==> src/rtl/cheri_err_led_pkg.sv <==
// Shared types and cause indices for the CHERI error LED driver.
package cheri_err_led_pkg;

    typedef enum logic [1:0] {
        ChanIdle   = 2'd0,
        ChanBright = 2'd1,
        ChanDim    = 2'd2
    } chan_state_e;

    localparam int unsigned ErrBounds           = 0;
    localparam int unsigned ErrTag              = 1;
    localparam int unsigned ErrSeal             = 2;
    localparam int unsigned ErrPermitEx         = 3;
    localparam int unsigned ErrPermitLd         = 4;
    localparam int unsigned ErrPermitSt         = 5;
    localparam int unsigned ErrPermitStCap      = 6;
    localparam int unsigned ErrPermitStLocalCap = 7;
    localparam int unsigned ErrPermitAccSysRegs = 8;

    // Index of the lowest set bit; 0 when no bit is set. Supports up to 32 causes.
    function automatic int unsigned lowest_set(input logic [31:0] vec);
        int unsigned idx;
        idx = 0;
        for (int i = 31; i >= 0; i--) begin
            if (vec[i]) begin
                idx = i;
            end
        end
        return idx;
    endfunction

endpackage

==> src/rtl/cheri_err_led_chan.sv <==
// One LED channel: idle / full-brightness hold / dim PWM, retriggered by events.
module cheri_err_led_chan
    import cheri_err_led_pkg::*;
#(
    parameter int unsigned HoldCycles = 19_000_000
) (
    input  logic        clk_i,
    input  logic        rst_ni,
    input  logic        event_i,
    input  logic        clear_i,
    input  logic        pwm_on_i,
    output logic        led_o,
    output chan_state_e state_next_o
);

    localparam int unsigned HoldW = (HoldCycles > 1) ? $clog2(HoldCycles) : 1;
    localparam logic [HoldW-1:0] HoldReload = HoldW'(HoldCycles - 1);

    chan_state_e      state_q, state_d;
    logic [HoldW-1:0] hold_q, hold_d;

    // An event always wins over a coincident clear so no exception goes unseen.
    always_comb begin
        state_d = state_q;
        hold_d  = hold_q;
        if (event_i) begin
            state_d = ChanBright;
            hold_d  = HoldReload;
        end else if (clear_i) begin
            state_d = ChanIdle;
            hold_d  = '0;
        end else begin
            case (state_q)
                ChanBright: begin
                    if (hold_q == '0) begin
                        state_d = ChanDim;
                    end else begin
                        hold_d = hold_q - HoldW'(1);
                    end
                end
                ChanIdle, ChanDim: begin
                    state_d = state_q;
                end
                default: begin
                    state_d = ChanIdle;
                    hold_d  = '0;
                end
            endcase
        end
    end

    always_ff @(posedge clk_i or negedge rst_ni) begin
        if (!rst_ni) begin
            state_q <= ChanIdle;
            hold_q  <= '0;
            led_o   <= 1'b0;
        end else begin
            state_q <= state_d;
            hold_q  <= hold_d;
            case (state_d)
                ChanBright: led_o <= 1'b1;
                ChanDim:    led_o <= pwm_on_i;
                default:    led_o <= 1'b0;
            endcase
        end
    end

    assign state_next_o = state_d;

endmodule

==> src/rtl/cheri_err_led_driver.sv <==
// CHERI exception LED driver: shared PWM, per-cause channels, first-cause capture.
module cheri_err_led_driver
    import cheri_err_led_pkg::*;
#(
    parameter int unsigned ErrWidth   = 9,
    parameter int unsigned HoldCycles = 19_000_000,
    parameter int unsigned PwmPeriod  = 256,
    parameter int unsigned DimDuty    = 32,
    localparam int unsigned IdxW      = (ErrWidth > 1) ? $clog2(ErrWidth) : 1
) (
    input  logic                clk_i,
    input  logic                rst_ni,
    input  logic [ErrWidth-1:0] err_pulse_i,
    input  logic                clear_i,
    output logic [ErrWidth-1:0] led_o,
    output logic                err_any_o,
    output logic                first_valid_o,
    output logic [IdxW-1:0]     first_idx_o
);

    localparam int unsigned PwmW = $clog2(PwmPeriod);

    logic [PwmW-1:0] pwm_q, pwm_d;
    logic            pwm_on;
    chan_state_e     chan_next [ErrWidth];
    logic            any_next;
    logic            any_event;
    logic [IdxW-1:0] lowest_idx;

    // LEDs are registered from next state, so they compare against the next count.
    assign pwm_d  = (pwm_q == PwmW'(PwmPeriod - 1)) ? '0 : pwm_q + PwmW'(1);
    assign pwm_on = 32'(pwm_d) < DimDuty;

    for (genvar g = 0; g < ErrWidth; g++) begin : g_chan
        cheri_err_led_chan #(
            .HoldCycles(HoldCycles)
        ) u_chan (
            .clk_i       (clk_i),
            .rst_ni      (rst_ni),
            .event_i     (err_pulse_i[g]),
            .clear_i     (clear_i),
            .pwm_on_i    (pwm_on),
            .led_o       (led_o[g]),
            .state_next_o(chan_next[g])
        );
    end

    always_comb begin
        any_next = 1'b0;
        for (int i = 0; i < ErrWidth; i++) begin
            if (chan_next[i] != ChanIdle) begin
                any_next = 1'b1;
            end
        end
    end

    assign any_event  = |err_pulse_i;
    assign lowest_idx = IdxW'(lowest_set(32'(err_pulse_i)));

    always_ff @(posedge clk_i or negedge rst_ni) begin
        if (!rst_ni) begin
            pwm_q         <= '0;
            err_any_o     <= 1'b0;
            first_valid_o <= 1'b0;
            first_idx_o   <= '0;
        end else begin
            pwm_q     <= pwm_d;
            err_any_o <= any_next;
            // A clear with coincident events recaptures from those events.
            if (clear_i) begin
                first_valid_o <= any_event;
                first_idx_o   <= any_event ? lowest_idx : '0;
            end else if (!first_valid_o && any_event) begin
                first_valid_o <= 1'b1;
                first_idx_o   <= lowest_idx;
            end
        end
    end

endmodule

==> config.mk <==
export PLATFORM = asap7
export DESIGN_NAME = cheri_err_led_driver
export DESIGN_NICKNAME = d
export VERILOG_FILES = /design/src/rtl/cheri_err_led_pkg.sv /design/src/rtl/cheri_err_led_chan.sv /design/src/rtl/cheri_err_led_driver.sv
export SDC_FILE = /design/constraint.sdc
export NUM_CORES = 1
export LEC_CHECK = 0
export BUFFER_PORTS_ARGS = -buffer_cell BUFx2_ASAP7_75t_R
export CAP_MARGIN = 5
export CORE_ASPECT_RATIO = 1.25
export CORE_MARGIN = 0.5
export CORE_UTILIZATION = 30
export CORNER = BC
export DETAILED_ROUTE_END_ITERATION = 12
export GPL_TIMING_DRIVEN = 0
export HOLD_SLACK_MARGIN = 3.0
export PLACE_DENSITY = 0.53
export SLEW_MARGIN = 20
export SYNTH_ARGS = -nofsm -noshare
export SYNTH_HDL_FRONTEND = slang
export SYNTH_HIERARCHICAL = 1
export SYNTH_MINIMUM_KEEP_SIZE = 0
export SYNTH_SLANG_ARGS = --single-unit
export TNS_END_PERCENT = 20
==> constraint.sdc <==
# times in ps, capacitances in fF
create_clock -name clk_i -period 276 [get_ports clk_i]
set_clock_uncertainty 15 [all_clocks]
set_input_delay 13.8 -clock clk_i [delete_from_list [all_inputs] [get_ports clk_i]]
set_output_delay 13.8 -clock clk_i [all_outputs]
set_load 1 [all_outputs]
==> asap7_excerpts/config.mk <==
# From asap7/config.mk (excerpt)
# A value set with ?= is a default, which the design's own settings replace.
export DONT_USE_CELLS          = *x1p*_ASAP7* *xp*_ASAP7*
export DONT_USE_CELLS          += SDF* ICG*
export IO_PLACER_H             ?= M4
export IO_PLACER_V             ?= M5
export MIN_ROUTING_LAYER       ?= M2
export MIN_CLK_ROUTING_LAYER   ?= M4
export MAX_ROUTING_LAYER       ?= M7
==> asap7_excerpts/tech.lef <==
# From asap7/lef/asap7_tech_1x_201209.lef (excerpt)
LAYER M2
  TYPE ROUTING ;
  DIRECTION HORIZONTAL ;
  WIDTH 0.018 ;
  PITCH 0.045 0.036 ;
END M2
LAYER M3
  TYPE ROUTING ;
  DIRECTION VERTICAL ;
  PITCH 0.036 ;
  WIDTH 0.018 ;
END M3
LAYER M4
  TYPE ROUTING ;
  DIRECTION HORIZONTAL ;
  PITCH 0.048 ;
  WIDTH 0.024 ;
END M4
LAYER M5
  TYPE ROUTING ;
  DIRECTION VERTICAL ;
  PITCH 0.048 ;
  WIDTH 0.024 ;
END M5
LAYER M6
  TYPE ROUTING ;
  DIRECTION HORIZONTAL ;
  PITCH 0.064 ;
  WIDTH 0.032 ;
END M6
LAYER M7
  TYPE ROUTING ;
  DIRECTION VERTICAL ;
  PITCH 0.064 ;
  WIDTH 0.032 ;
  TYPE ROUTING ;
  DIRECTION VERTICAL ;
END M7
# From asap7/lef/asap7sc7p5t_28_R_1x_220121a.lef (excerpt)
SITE asap7sc7p5t
  CLASS CORE ;
  SIZE 0.054 BY 0.270 ;
END asap7sc7p5t
==> asap7_excerpts/setRC.tcl <==
# From asap7/setRC.tcl (excerpt)
# kohm/um and fF/um, for estimates until the routed wires are extracted.
set_layer_rc -layer M2 -resistance 4.62311E-02 -capacitance 1.84542E-01
set_layer_rc -layer M3 -resistance 3.63251E-02 -capacitance 1.53955E-01
set_layer_rc -layer M4 -resistance 2.03083E-02 -capacitance 1.89434E-01
set_layer_rc -layer M5 -resistance 1.93005E-02 -capacitance 1.71593E-01
set_layer_rc -layer M6 -resistance 1.18619E-02 -capacitance 1.76146E-01
set_layer_rc -layer M7 -resistance 1.25311E-02 -capacitance 1.47030E-01
set_wire_rc -signal -resistance 3.23151E-02 -capacitance 1.73323E-01
set_wire_rc -clock -resistance 5.13971E-02 -capacitance 1.44549E-01
==> asap7_excerpts/cells.lib <==
/* An excerpt, not the whole library; the values are those that the flow read. Cells: for some kinds
   of gate, the type with the most total area after synthesis (run 1). Some cells of the worst setup
   path after layout (run 1) are included. Delay tables are given for some arcs of that path. The
   other tables are samples, cut to their first index points. All files have the units and
   conditions of the first. Other cells, attributes and tables are omitted. */
/* asap7/lib/NLDM/asap7sc7p5t_INVBUF_RVT_FF_nldm_220122.lib.gz */
library (asap7sc7p5t_INVBUF_RVT_FF_nldm_211120) {
  delay_model : table_lookup;
  capacitive_load_unit (1,ff);
  leakage_power_unit : "1pW";
  time_unit : "1ps";
  voltage_unit : "1V";
  nom_temperature : 0;
  nom_voltage : 0.77;
  operating_conditions (PVT_0P77V_0C) {
    process : 1;
    temperature : 0;
    voltage : 0.77;
  }
  cell (INVx1_ASAP7_75t_R) {
    area : 0.04374;
    leakage_power () {
      value : 32.6162;
    }
    pin (Y) {
      direction : output;
      function : "!A";
      max_capacitance : 46.08;
    }
    pin (A) {
      direction : input;
      capacitance : 0.683716;
    }
  }
}
/* asap7/lib/NLDM/asap7sc7p5t_SIMPLE_RVT_FF_nldm_211120.lib.gz */
library (asap7sc7p5t_SIMPLE_RVT_FF_nldm_250407) {
  lu_table_template (delay_template_7x7) {
    variable_1 : input_net_transition;
    variable_2 : total_output_net_capacitance;
  }
  cell (AND3x1_ASAP7_75t_R) {
    area : 0.08748;
    cell_leakage_power : 64.4823;
    leakage_power () {
      value : 64.4823;
    }
    pin (Y) {
      direction : output;
      function : "(A * B * C)";
      max_capacitance : 46.08;
      timing () {
        related_pin : "C";
        timing_sense : positive_unate;
        timing_type : combinational;
        cell_fall (delay_template_7x7) {
          index_1 ("5, 10, 20, 40, 80, 160, 320");
          index_2 ("0.72, 1.44, 2.88, 5.76, 11.52, 23.04, 46.08");
          values ( \
            "11.4215, 13.3751, 16.9057, 23.6723, 37.0274, 63.6743, 116.904", \
            "13.1027, 15.0537, 18.5917, 25.3606, 38.7264, 65.3638, 118.613", \
            "15.9746, 17.9579, 21.5274, 28.2997, 41.6746, 68.3109, 121.508", \
            "20.0091, 22.0642, 25.6933, 32.5355, 45.9396, 72.5796, 125.792", \
            "25.5281, 27.711, 31.4229, 38.2771, 51.6962, 78.3985, 131.616", \
            "33.1798, 35.5966, 39.5165, 46.4319, 59.8208, 86.5019, 139.816", \
            "44.1841, 46.9954, 51.2825, 58.402, 71.8316, 98.5371, 151.861" \
          );
        }
      }
    }
    pin (A) {
      direction : input;
      capacitance : 0.653322;
    }
    pin (B) {
      direction : input;
      capacitance : 0.612447;
    }
    pin (C) {
      direction : input;
      capacitance : 0.645417;
    }
  }
  cell (NOR3x1_ASAP7_75t_R) {
    area : 0.16038;
    cell_leakage_power : 48.4867;
    leakage_power () {
      value : 48.4867;
    }
    pin (Y) {
      direction : output;
      function : "(!A * !B * !C)";
      max_capacitance : 46.08;
    }
    pin (A) {
      direction : input;
      capacitance : 1.43523;
    }
    pin (B) {
      direction : input;
      capacitance : 1.39649;
    }
    pin (C) {
      direction : input;
      capacitance : 1.3572;
    }
  }
  cell (OR5x1_ASAP7_75t_R) {
    area : 0.11664;
    pin (Y) {
      direction : output;
      function : "(A) + (B) + (C) + (D) + (E)";
      max_capacitance : 46.08;
      timing () {
        related_pin : "A";
        timing_sense : positive_unate;
        timing_type : combinational;
        cell_fall (delay_template_7x7) {
          index_1 ("5, 10, 20, 40, 80, 160, 320");
          index_2 ("0.72, 1.44, 2.88, 5.76, 11.52, 23.04, 46.08");
          values ( \
            "24.8194, 27.9999, 33.1568, 41.6579, 56.3827, 83.6684, 137.092", \
            "25.8202, 29.002, 34.1527, 42.6577, 57.3906, 84.6676, 138.089", \
            "28.3299, 31.511, 36.6507, 45.1517, 59.8698, 87.1713, 140.596", \
            "33.325, 36.5633, 41.723, 50.2192, 64.9971, 92.2677, 145.692", \
            "40.8286, 43.9722, 49.1674, 57.8134, 72.8704, 100.342, 153.745", \
            "52.126, 55.4229, 60.6812, 69.2225, 84.1494, 111.89, 165.642", \
            "69.5679, 73.1669, 78.7508, 87.554, 102.501, 129.991, 183.79" \
          );
        }
      }
    }
    pin (A) {
      direction : input;
      capacitance : 0.56734;
    }
    pin (B) {
      direction : input;
      capacitance : 0.522478;
    }
    pin (C) {
      direction : input;
      capacitance : 0.520474;
    }
    pin (D) {
      direction : input;
      capacitance : 0.52088;
    }
    pin (E) {
      direction : input;
      capacitance : 0.561649;
    }
  }
}
/* asap7/lib/NLDM/asap7sc7p5t_SEQ_RVT_FF_nldm_220123.lib */
library (asap7sc7p5t_SEQ_RVT_FF_nldm_220123) {
  power_lut_template (passive_power_template_7x1) {
    variable_1 : input_transition_time;
  }
  cell (DFFASRHQNx1_ASAP7_75t_R) {
    area : 0.37908;
    leakage_power () {
      value : 190.671;
    }
    pin (QN) {
      direction : output;
      function : "IQN";
      max_capacitance : 46.08;
    }
    pin (CLK) {
      direction : input;
      capacitance : 0.503152;
      internal_power () {
        when : "(!D * !RESETN * !SETN * !QN)";
        rise_power (passive_power_template_7x1) {
          index_1 ("5, 10");
          values ( \
            "0.3345, 0.32966" \
          );
        }
      }
    }
    pin (D) {
      direction : input;
      capacitance : 0.623429;
    }
    pin (RESETN) {
      direction : input;
      capacitance : 0.802909;
    }
    pin (SETN) {
      direction : input;
      capacitance : 1.16446;
    }
    ff (IQN,IQNN) {
      clear : "!SETN";
      clocked_on : "CLK";
      next_state : "!D";
      preset : "!RESETN";
    }
  }
}
## Cells and area after synthesis (run 1), for the excerpt's cell types

Instances and area:

| cell | number | total area (sq um) |
|---|---|---|
| DFFASRHQNx1 | 266 | 100.835 |
| AND3x1 | 145 | 12.685 |
| NOR3x1 | 72 | 11.547 |
| INVx1 | 255 | 11.154 |
| OR5x1 | 57 | 6.648 |
| other types (28) | 1,158 | 126.248 |
| all cells | 1,953 | 269.118 |

## Cell delays on the worst setup path of the routed design (run 1)

Extracted parasitics: loads include the wires, and delays are computed at the effective capacitance, not at the whole load.

- Kind: reg2reg
- Clock arrival at the launching flip-flop: 65.9 ps

Arcs:

| cell | arc | edge in and out | wire delay to the input (ps) | input slew (ps) | load (fF) | cell delay (ps) | output arrival (ps) |
|---|---|---|---|---|---|---|---|
| DFFASRHQNx1 | CLK->QN | rise->fall | 0.0 | 15.3 | 4.50 | 54.9 | 120.7 |
| AND3x1 | B->Y | fall->fall | 0.6 | 36.8 | 1.66 | 20.7 | 142.1 |
| AND3x1 | C->Y | fall->fall | 0.3 | 11.4 | 1.46 | 15.4 | 157.8 |
| BUFx6f | A->Y | fall->fall | 0.1 | 10.1 | 8.71 | 15.2 | 173.2 |
| AND5x2 | D->Y | fall->fall | 2.0 | 13.7 | 6.14 | 28.8 | 204.0 |
| BUFx3 | A->Y | fall->fall | 0.4 | 20.4 | 8.70 | 23.0 | 227.3 |
| AO21x2 | B->Y | fall->fall | 1.7 | 19.9 | 2.80 | 23.6 | 252.6 |
| OR5x1 | E->Y | fall->fall | 0.6 | 12.3 | 0.70 | 32.6 | 285.8 |
| OR4x1 | C->Y | fall->fall | 0.1 | 11.2 | 1.27 | 28.2 | 314.1 |
| OR5x1 | A->Y | fall->fall | 0.2 | 13.1 | 1.15 | 28.4 | 342.7 |

- Data arrival time: 342.9 ps
- Required time: 321.5 ps
- Slack: -21.4 ps

==> results.md, run 1 <==
CTS:
- CTS built an H-tree with a depth of 1.
- Counting every sink on the clock net gives 266.
- The clock transition time at the flip-flop clock pins of the worst setup and hold paths is 15 ps.
- The buffer levels on the longest clock path is 3.
- CTS placed an instance of BUFx8 at the clock tree root.
- TritonCTS built the clock tree.
- The worst-skew pair later-pin latency is 67 ps.
- The number of buffers created by CTS is 16.

Global route:
- The total overflow left after global routing is 0.
- The global-route wire length before repair is 9580 um.
- Entering global routing, the biggest net connects 83 pins.
- The global routing usage summed across all routing layers is 7.54%.
- The via count of the first global-routing pass is 18.5k.

Placement:
- The post-detailed-placement half-perimeter wirelength is approximately 4200 um.
- After detailed placement, the design holds a cell count of about 2.5k.
- The weighted congestion at the end of routability-driven global placement is ~0.56.
- The quantity of I/O buffers inserted on ports is 26.
- At the placement stage, the worst setup path has a slack of -99.4 ps.

Cells and area:
- Measured on the finished design, the core utilization comes to 34.4%.
- The share of cells above drive strength 1 is 27.1%.
- The filler cell count in the final layout is 4260.
- The number of antenna diodes in the final layout is 0.
- After the flow finishes, the layout carries non-filler instances totaling 2642.
- The synthesis-to-layout area growth is 13.4%.
- The number of nets in the finished design is between 2k and 2.5k.
- In the layout the commonest cells are DFFASRHQNx1, TIEHIx1, INVx1, AND3x1, BUFx2.

Synth:
- In this run the cell area of the synthesized design comes to 269 um2.
- Counting distinct cell types in the post-synthesis netlist gives 33.
- The average cell area after synthesis is 0.138 um2.
- The sequential area share after synthesis is 37.5%.
- After technology mapping, the gate count stands at 1953.
- The number of storage elements in the synthesis netlist is 266.
- The count of warnings emitted by yosys is 41.

Setup path:
- Of all nets on the critical path, the largest fanout is 10.
- The worst register-to-register path has a depth of 9.
- The endpoint required time on the critical path is roughly 320 ps.
- The endpoint type of the worst setup path is a flop.
- STA classifies the critical path startpoint as a flop.
- The signal arrival time at the worst endpoint is ~340 ps.
- The critical path starts at g_chan[2].u_chan/hold_q[13].
- The worst setup path is of the reg -> reg kind.
- In this run the critical register-to-register path is launched from g_chan[2].u_chan/hold_q[13].

Route:
- After detailed routing, the number of vias per cell comes to 7.48.
- The count of unresolved DRC violations after routing is 0.
- For this run, the detailed router's first-pass iteration total came to 6.
- Summing over every cut layer, the via total after detailed routing is 19.8k.
- After the first detailed-routing iteration, the DRC count stood at roughly 380.
- The final wirelength is roughly 6100 um.
- The count of nets left with antenna violations after detail routing is 0.
- The routed wirelength normalized by instance count is about 2.3 um.

STA:
- Setup violations remaining at the end of the flow were counted as 1.
- The final-report hold violation count came to 0.
- The number of pins exceeding their max-slew limit in the final report is 0.
- Setup repair after global routing could not meet its margin everywhere.
- Headroom to the max-slew limit came out at 32.5%.
- The worst-margin pin slew is between 200 and 250 ps.
- Once routing completed, OpenROAD measured the worst setup slack at -21.4 ps.
- Dividing the final minimum period by the clock period gives 108%.
- Based on the critical path, the design can be clocked at up to 3360 MHz.
- Counting I/O delays and the setup requirement, the final critical path takes between 200 and 300 ps.

Flow run:
- The tool flagged a number of max-cap violations equal to 0.

Power and ir drop:
- The largest voltage drop on the vdd net is 4350 uV.
- The total power divided by cell area is 9970 nW/um2.
- Power comes to 3.04 mW.
- The leakage power is 160 nW.

Floorplanning:
- The region available for standard cell placement spans roughly 890 um2.
- From left edge to right edge, the die measures between 20 and 30 um.
- The floorplan step set the die height to approximately 34 um.
- Once the floorplan was initialized, standard cells occupied between 30% and 40% of the core.
- The die outline area is about 960 um2.
- The cell row count is 123.
- The count of boundary I/O pins is 27.

Status:
- The checks that failed: setup timing.
- The run finished, with violations left.

Hold path:
- The path category of the worst min-delay check is in -> async.
timing repair:
| action | in CTS | in global routing |
|---|---|---|
| setup endpoints to repair | 1 | 1 |
| hold buffers | 45 | 0 |
| endpoints found under the hold margin | 386 | 0 |
| pin swaps | 8 | 2 |
| gates resized for setup | 12 | 3 |
| setup buffers | 23 | 1 |
layout make-up:
cell class / count / area, um2 / area share [%]
Tap cell: 308 / 8.98 / 2.94
Clock buffer: 22 / 6.02 / 1.97
Buffer: 126 / 12.0 / 3.94
Inverter: 255 / 11.2 / 3.66
Sequential cell: 266 / 101 / 33.1
Clock inverter: 5 / 0.642 / 0.210
Multi-Input combinational cell: 1296 / 145 / 47.7
Tie cell: 266 / 11.6 / 3.81
Timing Repair Buffer: 98 / 8.34 / 2.73
routing by layer:
metal  up-vias  routed length, um  global-route usage (%)
M1        7393                  -                       -
M2       11600               2410                    17.2
M3         714               3320                    17.1
M4          69                278                   0.727
M5           0                107                    1.18
M6           0                  0                       0
M7           -                  0                       0
Yosys cell counts:
cell / number / share of area, %
INVx1: 255 / 4.1
BUFx6f: 27 / 1.5
AO22x1: 19 / 0.93
OA211x2: 1 / 0.043
BUFx2: 72 / 2.0
AND4x1: 64 / 2.4
AND5x2: 9 / 0.98
AO21x1: 94 / 3.1
OA21x2: 64 / 2.4
AOI21x1: 27 / 1.2
AND3x1: 145 / 4.7
XOR2x2: 5 / 0.30
NAND3x1: 36 / 2.1
TIEHIx1: 10 / 0.16
OA31x2: 46 / 3.7
AO21x2: 18 / 0.68
OAI21x1: 75 / 3.3
AO31x2: 1 / 0.087
OR4x1: 15 / 0.57
OR3x1: 120 / 3.9
AO211x2: 9 / 0.78
AO22x2: 63 / 3.4
AOI22x1: 9 / 0.49
DFFASRHQNx1: 266 / 37
AND5x1: 18 / 0.78
NAND2x1: 55 / 1.8
NOR2x1: 87 / 2.8
OR2x2: 85 / 2.8
OR5x1: 57 / 2.5
BUFx3: 27 / 0.88
AND2x2: 74 / 2.4
NOR3x1: 72 / 4.3
AO221x1: 28 / 1.5
flip-flops by register name, indices dropped and copies added (netlist names):
register	count
err_any_o	1
first_idx_o	4
first_valid_o	1
g_chan.u_chan/hold_q	225
g_chan.u_chan/led_o	9
g_chan.u_chan/state_q	18
pwm_q	8
stage by stage:
stage	TNS [ps]	hold slack [ps]	cell area [um2]
after floorplan	-12.8	-18.1	281
after global placement	-30055	31.0	291
after detailed placement	-2348	6.46	293
after CTS	-21.2	5.89	305
after global routing	-30.6	9.46	305
final	-21.4	11.8	305
final timing paths:
kind | to | slack, ps
setup / recovery | err_any_o | -21
hold / removal | g_chan[5].u_chan/hold_q[12] | 12
setup reg to reg | err_any_o | -21
hold reg to reg | pwm_q[0] | 28
max in group asynchronous | g_chan[7].u_chan/hold_q[13] | 62
min in group clk_i | g_chan[1].u_chan/hold_q[1] | 13
cell families after synthesis:
group / after synthesis / synth area share [%]
compound gates: 454 / 21.6
flops: 266 / 37.5
other cells: 10 / 0.163
xor+xnor: 5 / 0.298
simple gates: 837 / 32.1
buf+inv: 381 / 8.44
worst max-delay path, stage by stage, from the launching register on:
cell and delay [ps]:
DFFASRHQNx1 55, AND3x1 21, AND3x1 15, BUFx6f 15, AND5x2 29, BUFx3 23
AO21x2 24, OR5x1 33, OR4x1 28, OR5x1 28
where the power goes:
group	internal [mW]	total (mW)	switching, mW
clock	0.625	1.18	0.552
sequential	1.14	1.23	0.0865
combinational	0.282	0.637	0.355
total	2.05	3.04	0.993
(Power assumes the default switching activity.)
==> run 2: changes to the inputs <==
SKIP_CTS_REPAIR_TIMING = 1   (was default)
==> run 2 against run 1 <==
  * The flow still finishes with violations (setup timing)
  * First-iteration DRC count grew 11%
  * Worst setup slack lost 9.7 ps
  * Critical path depth grew 1
  * Critical endpoint unchanged
  * Highest routed layer unchanged
==> results.md, run 2 (synthesized netlist as in run 1, its figures left out) <==
Status:
- The flow ran to the end, but the final reports show violations.
- The final reports fail on setup timing.

Floorplanning:
- The initial cell density of the core is 30.3% (unchanged).
- The die height is 34.5 um (unchanged).
- The cell row count is 123 (unchanged).
- The horizontal die dimension is 27.8 um (unchanged).
- The core footprint came to 888 um2 (unchanged).
- The count of boundary I/O pins is 27 (unchanged).
- The die outline area was 958 um2 (unchanged).

Setup path:
- The critical path is of the reg -> reg type.
- Walking the worst path, the cells encountered are AND4x1, AND3x1, BUFx6f, AND5x2, BUFx6f, AO21x2, OR4x1, OR5x1, OR4x1, OR5x1.
- The number of buffer and inverter instances along the worst setup path is 2 (unchanged).
- The maximum cell stage delay along the critical path is 57 ps (+2 ps).
- STA classifies the critical path endpoint as a flop.
- The master of the slowest instance on the critical path is DFFASRHQNx1.
- The signal arrival time at the worst endpoint is 353 ps (+10 ps).
- Among cell families on the critical path, the largest total delay comes from simple AND/OR/NAND/NOR gates.
- The endpoint required time on the critical path is 322 ps (about the same).
- The worst setup path is launched from a flop.
- The critical-path maximum fanout came to 7 (-3).

Route:
- The via count is 19.8k (-0.010%).
- The number of DRC violations after detailed-routing iteration 0 is 415 (+11%).
- The average via count per standard cell is 7.48 (about the same).
- The final wirelength is 6090 um (-0.47%).
- The count of unresolved DRC violations after routing is 0 (unchanged).
- The routed wirelength normalized by instance count is 2.30 um (-0.55%).
- The count of nets left with antenna violations after detail routing is 0 (unchanged).
- The number of detailed-route iterations in the first pass was 4 (-2).

CTS:
- The clock transition time at the flip-flop clock pins of the worst setup and hold paths is 15 ps (about the same).
- The number of buffers created by CTS is 16 (unchanged).
- The cell chosen for the clock root is BUFx8.
- The count of clock tree sinks is 266 (unchanged).
- The buffer levels on the longest clock path is 3 (unchanged).
- TritonCTS built the clock tree.
- The worst-skew pair later-pin latency is 67 ps (about the same).
- The depth of the CTS H-tree is 1 (unchanged).

Cells and area:
- The largest register by flop count is g_chan.u_chan/hold_q.
- The share of cells above drive strength 1 is 27.0% (-0.11 points).
- The flip-flop count of the largest register after layout was 225 (unchanged).
- The core utilization of the finished layout is 34.3% (about the same).
- In the layout the commonest cells are DFFASRHQNx1, TIEHIx1, INVx1, AND3x1, BUFx2.
- The number of antenna cells inserted is 0 (unchanged).
- The filler cell count in the final layout was 4270 (+0.23%).
- The largest registers in the layout are g_chan.u_chan/hold_q: 225 flops, g_chan.u_chan/state_q: 18 flops, g_chan.u_chan/led_o: 9 flops.
- The number of nets in the finished design is 2339 (+0.086%).
- The synthesis-to-layout area growth is 13.3% (about the same).

STA:
- The setup TNS is -31.2 ps (-9.74 ps).
- The headroom to the max-slew limit is 33.8% (+1.3 points).
- The part of the cycle the worst path needs came to 111% (+3.5 points).
- The minimum setup slack in the final design came to -31.2 ps (-9.74 ps).
- Setup repair after global routing could not meet its margin everywhere.
- The final-report hold violation count came to 0 (unchanged).
- The maximum clock frequency is 3260 MHz (-3.2%).
- The minimum clock period is 307 ps (+9.73 ps).
- The number of pins exceeding their max-slew limit in the final report is 0 (unchanged).
- The final number of setup-violating endpoints is 1 (unchanged).
- The worst-margin pin slew is 212 ps (-4.15 ps).

Global route:
- The global-route wire length before repair was 9370 um (-2.1%).
- The global routing usage summed across all routing layers is 7.36% (-0.17 points).
- The via count of the first global-routing pass is 18.1k (-1.9%).
- The maximum number of pins on one net before global-route repair is 83 (unchanged).
- The total congestion overflow was 0 (unchanged).

Placement:
- The quantity of I/O buffers inserted on ports is 26 (unchanged).
- The weighted congestion at the end of routability-driven global placement was 0.555 (unchanged).
- The post-detailed-placement half-perimeter wirelength is 4230 um (unchanged).

Hold path:
- The min-delay analysis places its worst path in the category in -> reg.

Power and ir drop:
- The largest voltage drop on the vdd net is 4410 uV (+1.3%).
- The leakage power is 160 nW (about the same).
- The total power divided by cell area is 9980 nW/um2 (about the same).

Flow run:
- The number of max-capacitance violations reported is 0 (unchanged).
## run 2: cell types whose count changed in the layout (fill, tap and decap cells not counted), moves of 2 or more
cell | previous run | this run
AND4x2 | 4 | 2
AND4x1 | 60 | 62
BUFx4f | 3 | 1
BUFx3 | 44 | 51
BUFx2 | 141 | 139
## run 2: final cells by class
class                      instances  area, um2  area share [%]
buffer                           126       11.9            3.90
clock buffer                      22       6.02            1.97
clock inverter                     5      0.642           0.210
inverter                         255       11.2            3.66
multi-input combinational       1296        145            47.6
sequential                       266        101            33.1
tap                              308       8.98            2.95
tie                              266       11.6            3.82
timing repair buffer             100       8.56            2.81
## run 2: metal layers
metal / routed length, um / GRT usage, % / vias up / part of all wire [%]
M1: - / - / 7398 / -
M2: 2400 / 16.8 / 11600 / 39
M3: 3300 / 16.6 / 725 / 54
M4: 291 / 0.800 / 66 / 4.8
M5: 98 / 1.26 / 0 / 1.6
M6: 0 / 0 / 0 / 0
M7: 0 / 0 / - / 0
## run 2: worst register-to-register path: stages (launching register included)
cell and delay [ps]:
DFFASRHQNx1 57, AND4x1 22, AND3x1 16, BUFx6f 16, AND5x2 29, BUFx6f 18, AO21x2 22, OR4x1 25
OR5x1 26, OR4x1 28, OR5x1 29
## run 2: metrics by stage
step	hold WS, ps	instance area (um2)	cells	setup slack, ps	total power [mW]
2_1_floorplan	-18.1	281	2209	-12.8	1.73
3_3_place_gp	31.0	291	2543	-144	1.86
3_5_place_dp	6.46	293	2546	-99.4	1.86
4_1_cts	-70.6	299	2573	-42.0	3.04
5_1_grt	4.24	305	2644	-38.7	3.14
6_report	5.74	305	2644	-31.2	3.04
## run 2: worst paths after layout
kind                                        startpoint                     endpoint  slack (ps)  depth (start not counted)
setup / recovery           g_chan[0].u_chan/hold_q[16]                    err_any_o         -31                         10
hold / removal                          err_pulse_i[8]  g_chan[8].u_chan/hold_q[21]           6                          6
setup reg to reg           g_chan[0].u_chan/hold_q[16]                    err_any_o         -31                         10
hold reg to reg                               pwm_q[0]                     pwm_q[0]          28                          0
max in group asynchronous                       rst_ni  g_chan[7].u_chan/hold_q[11]          63                          7
min in group asynchronous                       rst_ni  g_chan[5].u_chan/hold_q[18]          12                          5
## run 2: power breakdown
part           internal [mW]  leakage [nW]  switching [mW]
logic                  0.281           124           0.350
clock network          0.625          6.30           0.554
registers               1.14          30.1          0.0895
total                   2.05           160           0.994
==> run 3: changes to the inputs <==
PLACE_DENSITY = 0.51   (was 0.53)
clock period = 350 ps   (was 276 ps; I/O delays follow)
==> run 3 against run 2 <==
  * The flow now finishes without violations
  * Count of clock-buffer cells in the layout increased by 3
  * Final cell count decreased by 1.2%
  * Final area decreased by 0.94%
  * Clock power decreased by 18%
  * Non-clock buffer count decreased by 33
  * Via count decreased by 0.75%
  * Global-route usage about the same
  * Worst setup slack improved by 41 ps
  * Sequential share of layout area increased by 0.31 points
  * Utilization decreased by 0.32 points
  * Critical path depth decreased by 1
  * Die area unchanged
  * Critical path type unchanged
  * Highest routed layer unchanged
==> results.md, run 3 (synthesized netlist as in run 1, its figures left out) <==
Status:
- The run finished with clean final reports.

Floorplanning:
- The count of boundary I/O pins is 27 (unchanged).
- The die outline area is 958 um2 (unchanged).
- The die height is 34.5 um (unchanged).
- The core footprint came to 888 um2 (unchanged).
- The horizontal die dimension was 27.8 um (unchanged).
- The initial cell density of the core came to 30.3% (unchanged).
- The cell row count is 123 (unchanged).

Power and ir drop:
- The total power after layout was 2.42 mW (-20%).
- The share of power burned in registers is 40.2% (-0.3 points).
- The total power divided by cell area is 8020 nW/um2 (-20%).
- The leakage power is 157 nW (-2.0%).
- The switching share of total power is 32.2% (-0.49 points).
- The net switching component of the power came to 0.780 mW (-22%).
- The share of power burned in the clock network is 39.8% (+1.0 points).
- The internal portion of total power is 1.64 mW (-20%).
- The fraction of power consumed by combinational cells is 20.0% (-0.7 points).
- The largest voltage drop on the vdd net was 5940 uV (+35%).

Setup path:
- The endpoint required time on the critical path is 394 ps (+72 ps).
- The signal arrival time at the worst endpoint is 384 ps (+31 ps).
- The class of the most critical setup path is reg -> reg.
- The critical-path maximum fanout was 10 (+3).
- STA classifies the critical path endpoint as a flop.
- The critical path launch point type is a flop.
- The master of the slowest instance on the critical path is AND5x2.
- The worst reg-to-reg setup slack is 10 ps (+41 ps).
- The cell family contributing the most delay on the critical path is simple AND/OR/NAND/NOR gates.
- The critical path goes through INVx1, NOR3x1, AND5x2, BUFx3, AO21x2, OR4x1, OR5x1, OR4x1, OR5x1.
- The maximum cell stage delay along the critical path is 47 ps (-10 ps).
- The number of buffer and inverter instances along the worst setup path is 2 (unchanged).

STA:
- The number of pins exceeding their max-slew limit in the final report is 0 (unchanged).
- The headroom to the max-slew limit is 25.1% (-8.8 points).
- The part of the cycle the worst path needs is 97.1% (-14 points).
- The maximum clock frequency is 2940 MHz (-9.6%).
- The minimum setup slack in the final design is 10.0 ps (+41.2 ps).
- The final-report hold violation count came to 0 (unchanged).
- The worst-margin pin slew was 240 ps (+28.0 ps).
- The minimum clock period came to 340 ps (+32.8 ps).
- Setup repair after global routing left no endpoint under its margin.
- The final number of setup-violating endpoints came to 0 (-1).

Route:
- The number of DRC violations after detailed-routing iteration 0 is 444 (+7.0%).
- The number of detailed-route iterations in the first pass is 6 (+2).
- The count of nets left with antenna violations after detail routing is 0 (unchanged).
- The final wirelength is 6100 um (+0.23%).
- The count of unresolved DRC violations after routing is 0 (unchanged).
- The average via count per standard cell is 7.51 (+0.43%).
- The via count is 19.6k (-0.75%).
- The routed wirelength normalized by instance count is 2.33 um (+1.4%).

Global route:
- The total congestion overflow was 0 (unchanged).
- The maximum number of pins on one net before global-route repair was 99 (+19%).
- The global-route wire length before repair came to 9320 um (-0.52%).
- The via count of the first global-routing pass is 17.8k (-2.0%).
- The global routing usage summed across all routing layers was 7.37% (+0.011 points).

Flow run:
- The number of max-capacitance violations reported came to 0 (unchanged).

CTS:
- The cell chosen for the clock root is BUFx8.
- The clock tree from TritonCTS is built.
- The clock transition time at the flip-flop clock pins of the worst setup and hold paths was 14 ps (about the same).
- The number of buffers created by CTS is 17 (+1).
- The depth of the CTS H-tree is 1 (unchanged).
- The worst-skew pair later-pin latency is 66 ps (about the same).
- The count of clock tree sinks is 266 (unchanged).
- The buffer levels on the longest clock path was 3 (unchanged).

Cells and area:
- The storage element area was 101 um2 (unchanged).
- The number of antenna cells inserted is 0 (unchanged).
- The largest registers in the layout are g_chan.u_chan/hold_q: 225 flops, g_chan.u_chan/state_q: 18 flops, g_chan.u_chan/led_o: 9 flops.
- Counting flops per register, the top entry is g_chan.u_chan/hold_q.
- The synthesis-to-layout area growth is 12.2%.
- The share of cells above drive strength 1 is 25.9% (-1.1 points).
- The number of nets in the finished design is 2307 (-1.4%).
- The area of combinational cells with multiple inputs came to 145 um2 (about the same).
- The area of all placed cells without fillers was 302 um2 (-0.94%).
- The filler cell count in the final layout is 4210 (-1.4%).
- The flip-flop count of the largest register after layout is 225 (unchanged).
- In the layout the commonest cells are DFFASRHQNx1, TIEHIx1, INVx1, AND3x1, BUFx2.

Placement:
- The post-place setup slack came to -49.2 ps (+50.2 ps).
- The weighted congestion at the end of routability-driven global placement is 0.545 (-1.8%).
- The quantity of I/O buffers inserted on ports is 26 (unchanged).
- The post-place instance area came to 292 um2 (-0.19%).
- The post-detailed-placement half-perimeter wirelength came to 4180 um (-1.4%).

Hold path:
- The path category of the worst min-delay check is in -> reg.
==> run 3: area by class of cell <==
class	count	share of cell area, %
Sequential cell	266	33.4
Timing Repair Buffer	67	1.85
Tie cell	266	3.85
Multi-Input combinational cell	1296	48.1
Buffer	126	3.83
Clock inverter	4	0.188
Tap cell	308	2.97
Clock buffer	25	2.17
Inverter	255	3.69
==> run 3: stage by stage <==
stage / instances / hold WS [ps] / TNS (ps) / utilization [%]
5_1_grt: 2613 / 7.69 / 0 / 34.0
6_report: 2613 / 7.81 / 0 / 34.0
2_1_floorplan: 2209 / -14.4 / 0 / -
3_3_place_gp: 2543 / 30.8 / -9771 / 32.8
4_1_cts: 2574 / -60.5 / 0 / 33.7
3_5_place_dp: 2545 / 16.0 / -49.2 / 32.9
==> run 3: path summary, 6_finish.rpt <==
path,from,endpoint,depth (start not counted)
worst min register to register,pwm_q[0],pwm_q[0],0
worst min-delay path,err_pulse_i[6],g_chan[6].u_chan/state_q[0],5
min in group asynchronous,rst_ni,g_chan[8].u_chan/hold_q[18],6
worst max-delay path,g_chan[0].u_chan/state_q[1],err_any_o,9
max in group asynchronous,rst_ni,g_chan[6].u_chan/hold_q[18],6
worst max register to register,g_chan[0].u_chan/state_q[1],err_any_o,9
==> run 3: metal layers <==
layer / global-route usage (%) / up-vias / routed length [um]
M1: - / 7335 / -
M2: 16.8 / 11500 / 2370
M3: 16.7 / 705 / 3340
M4: 0.792 / 53 / 314
M5: 1.02 / 0 / 74
M6: 0 / 0 / 0
M7: 0 / - / 0
==> run 3: worst register-to-register path, stage delays in order, from the launching register on <==
cell and delay (ps):
DFFASRHQNx1 45, INVx1 17, NOR3x1 31, AND5x2 48, BUFx3 24, AO21x2 25, OR4x1 31, OR5x1 34
OR4x1 31, OR5x1 34
==> run 3: power groups by stage <==
stage	clock network, mW	registers, mW	logic [mW]
floorplan	0	0.981	0.386
global placement	0	1.00	0.466
detailed placement	0	0.991	0.473
CTS	0.984	0.973	0.474
global route	1.02	0.978	0.510
finish	0.964	0.974	0.485
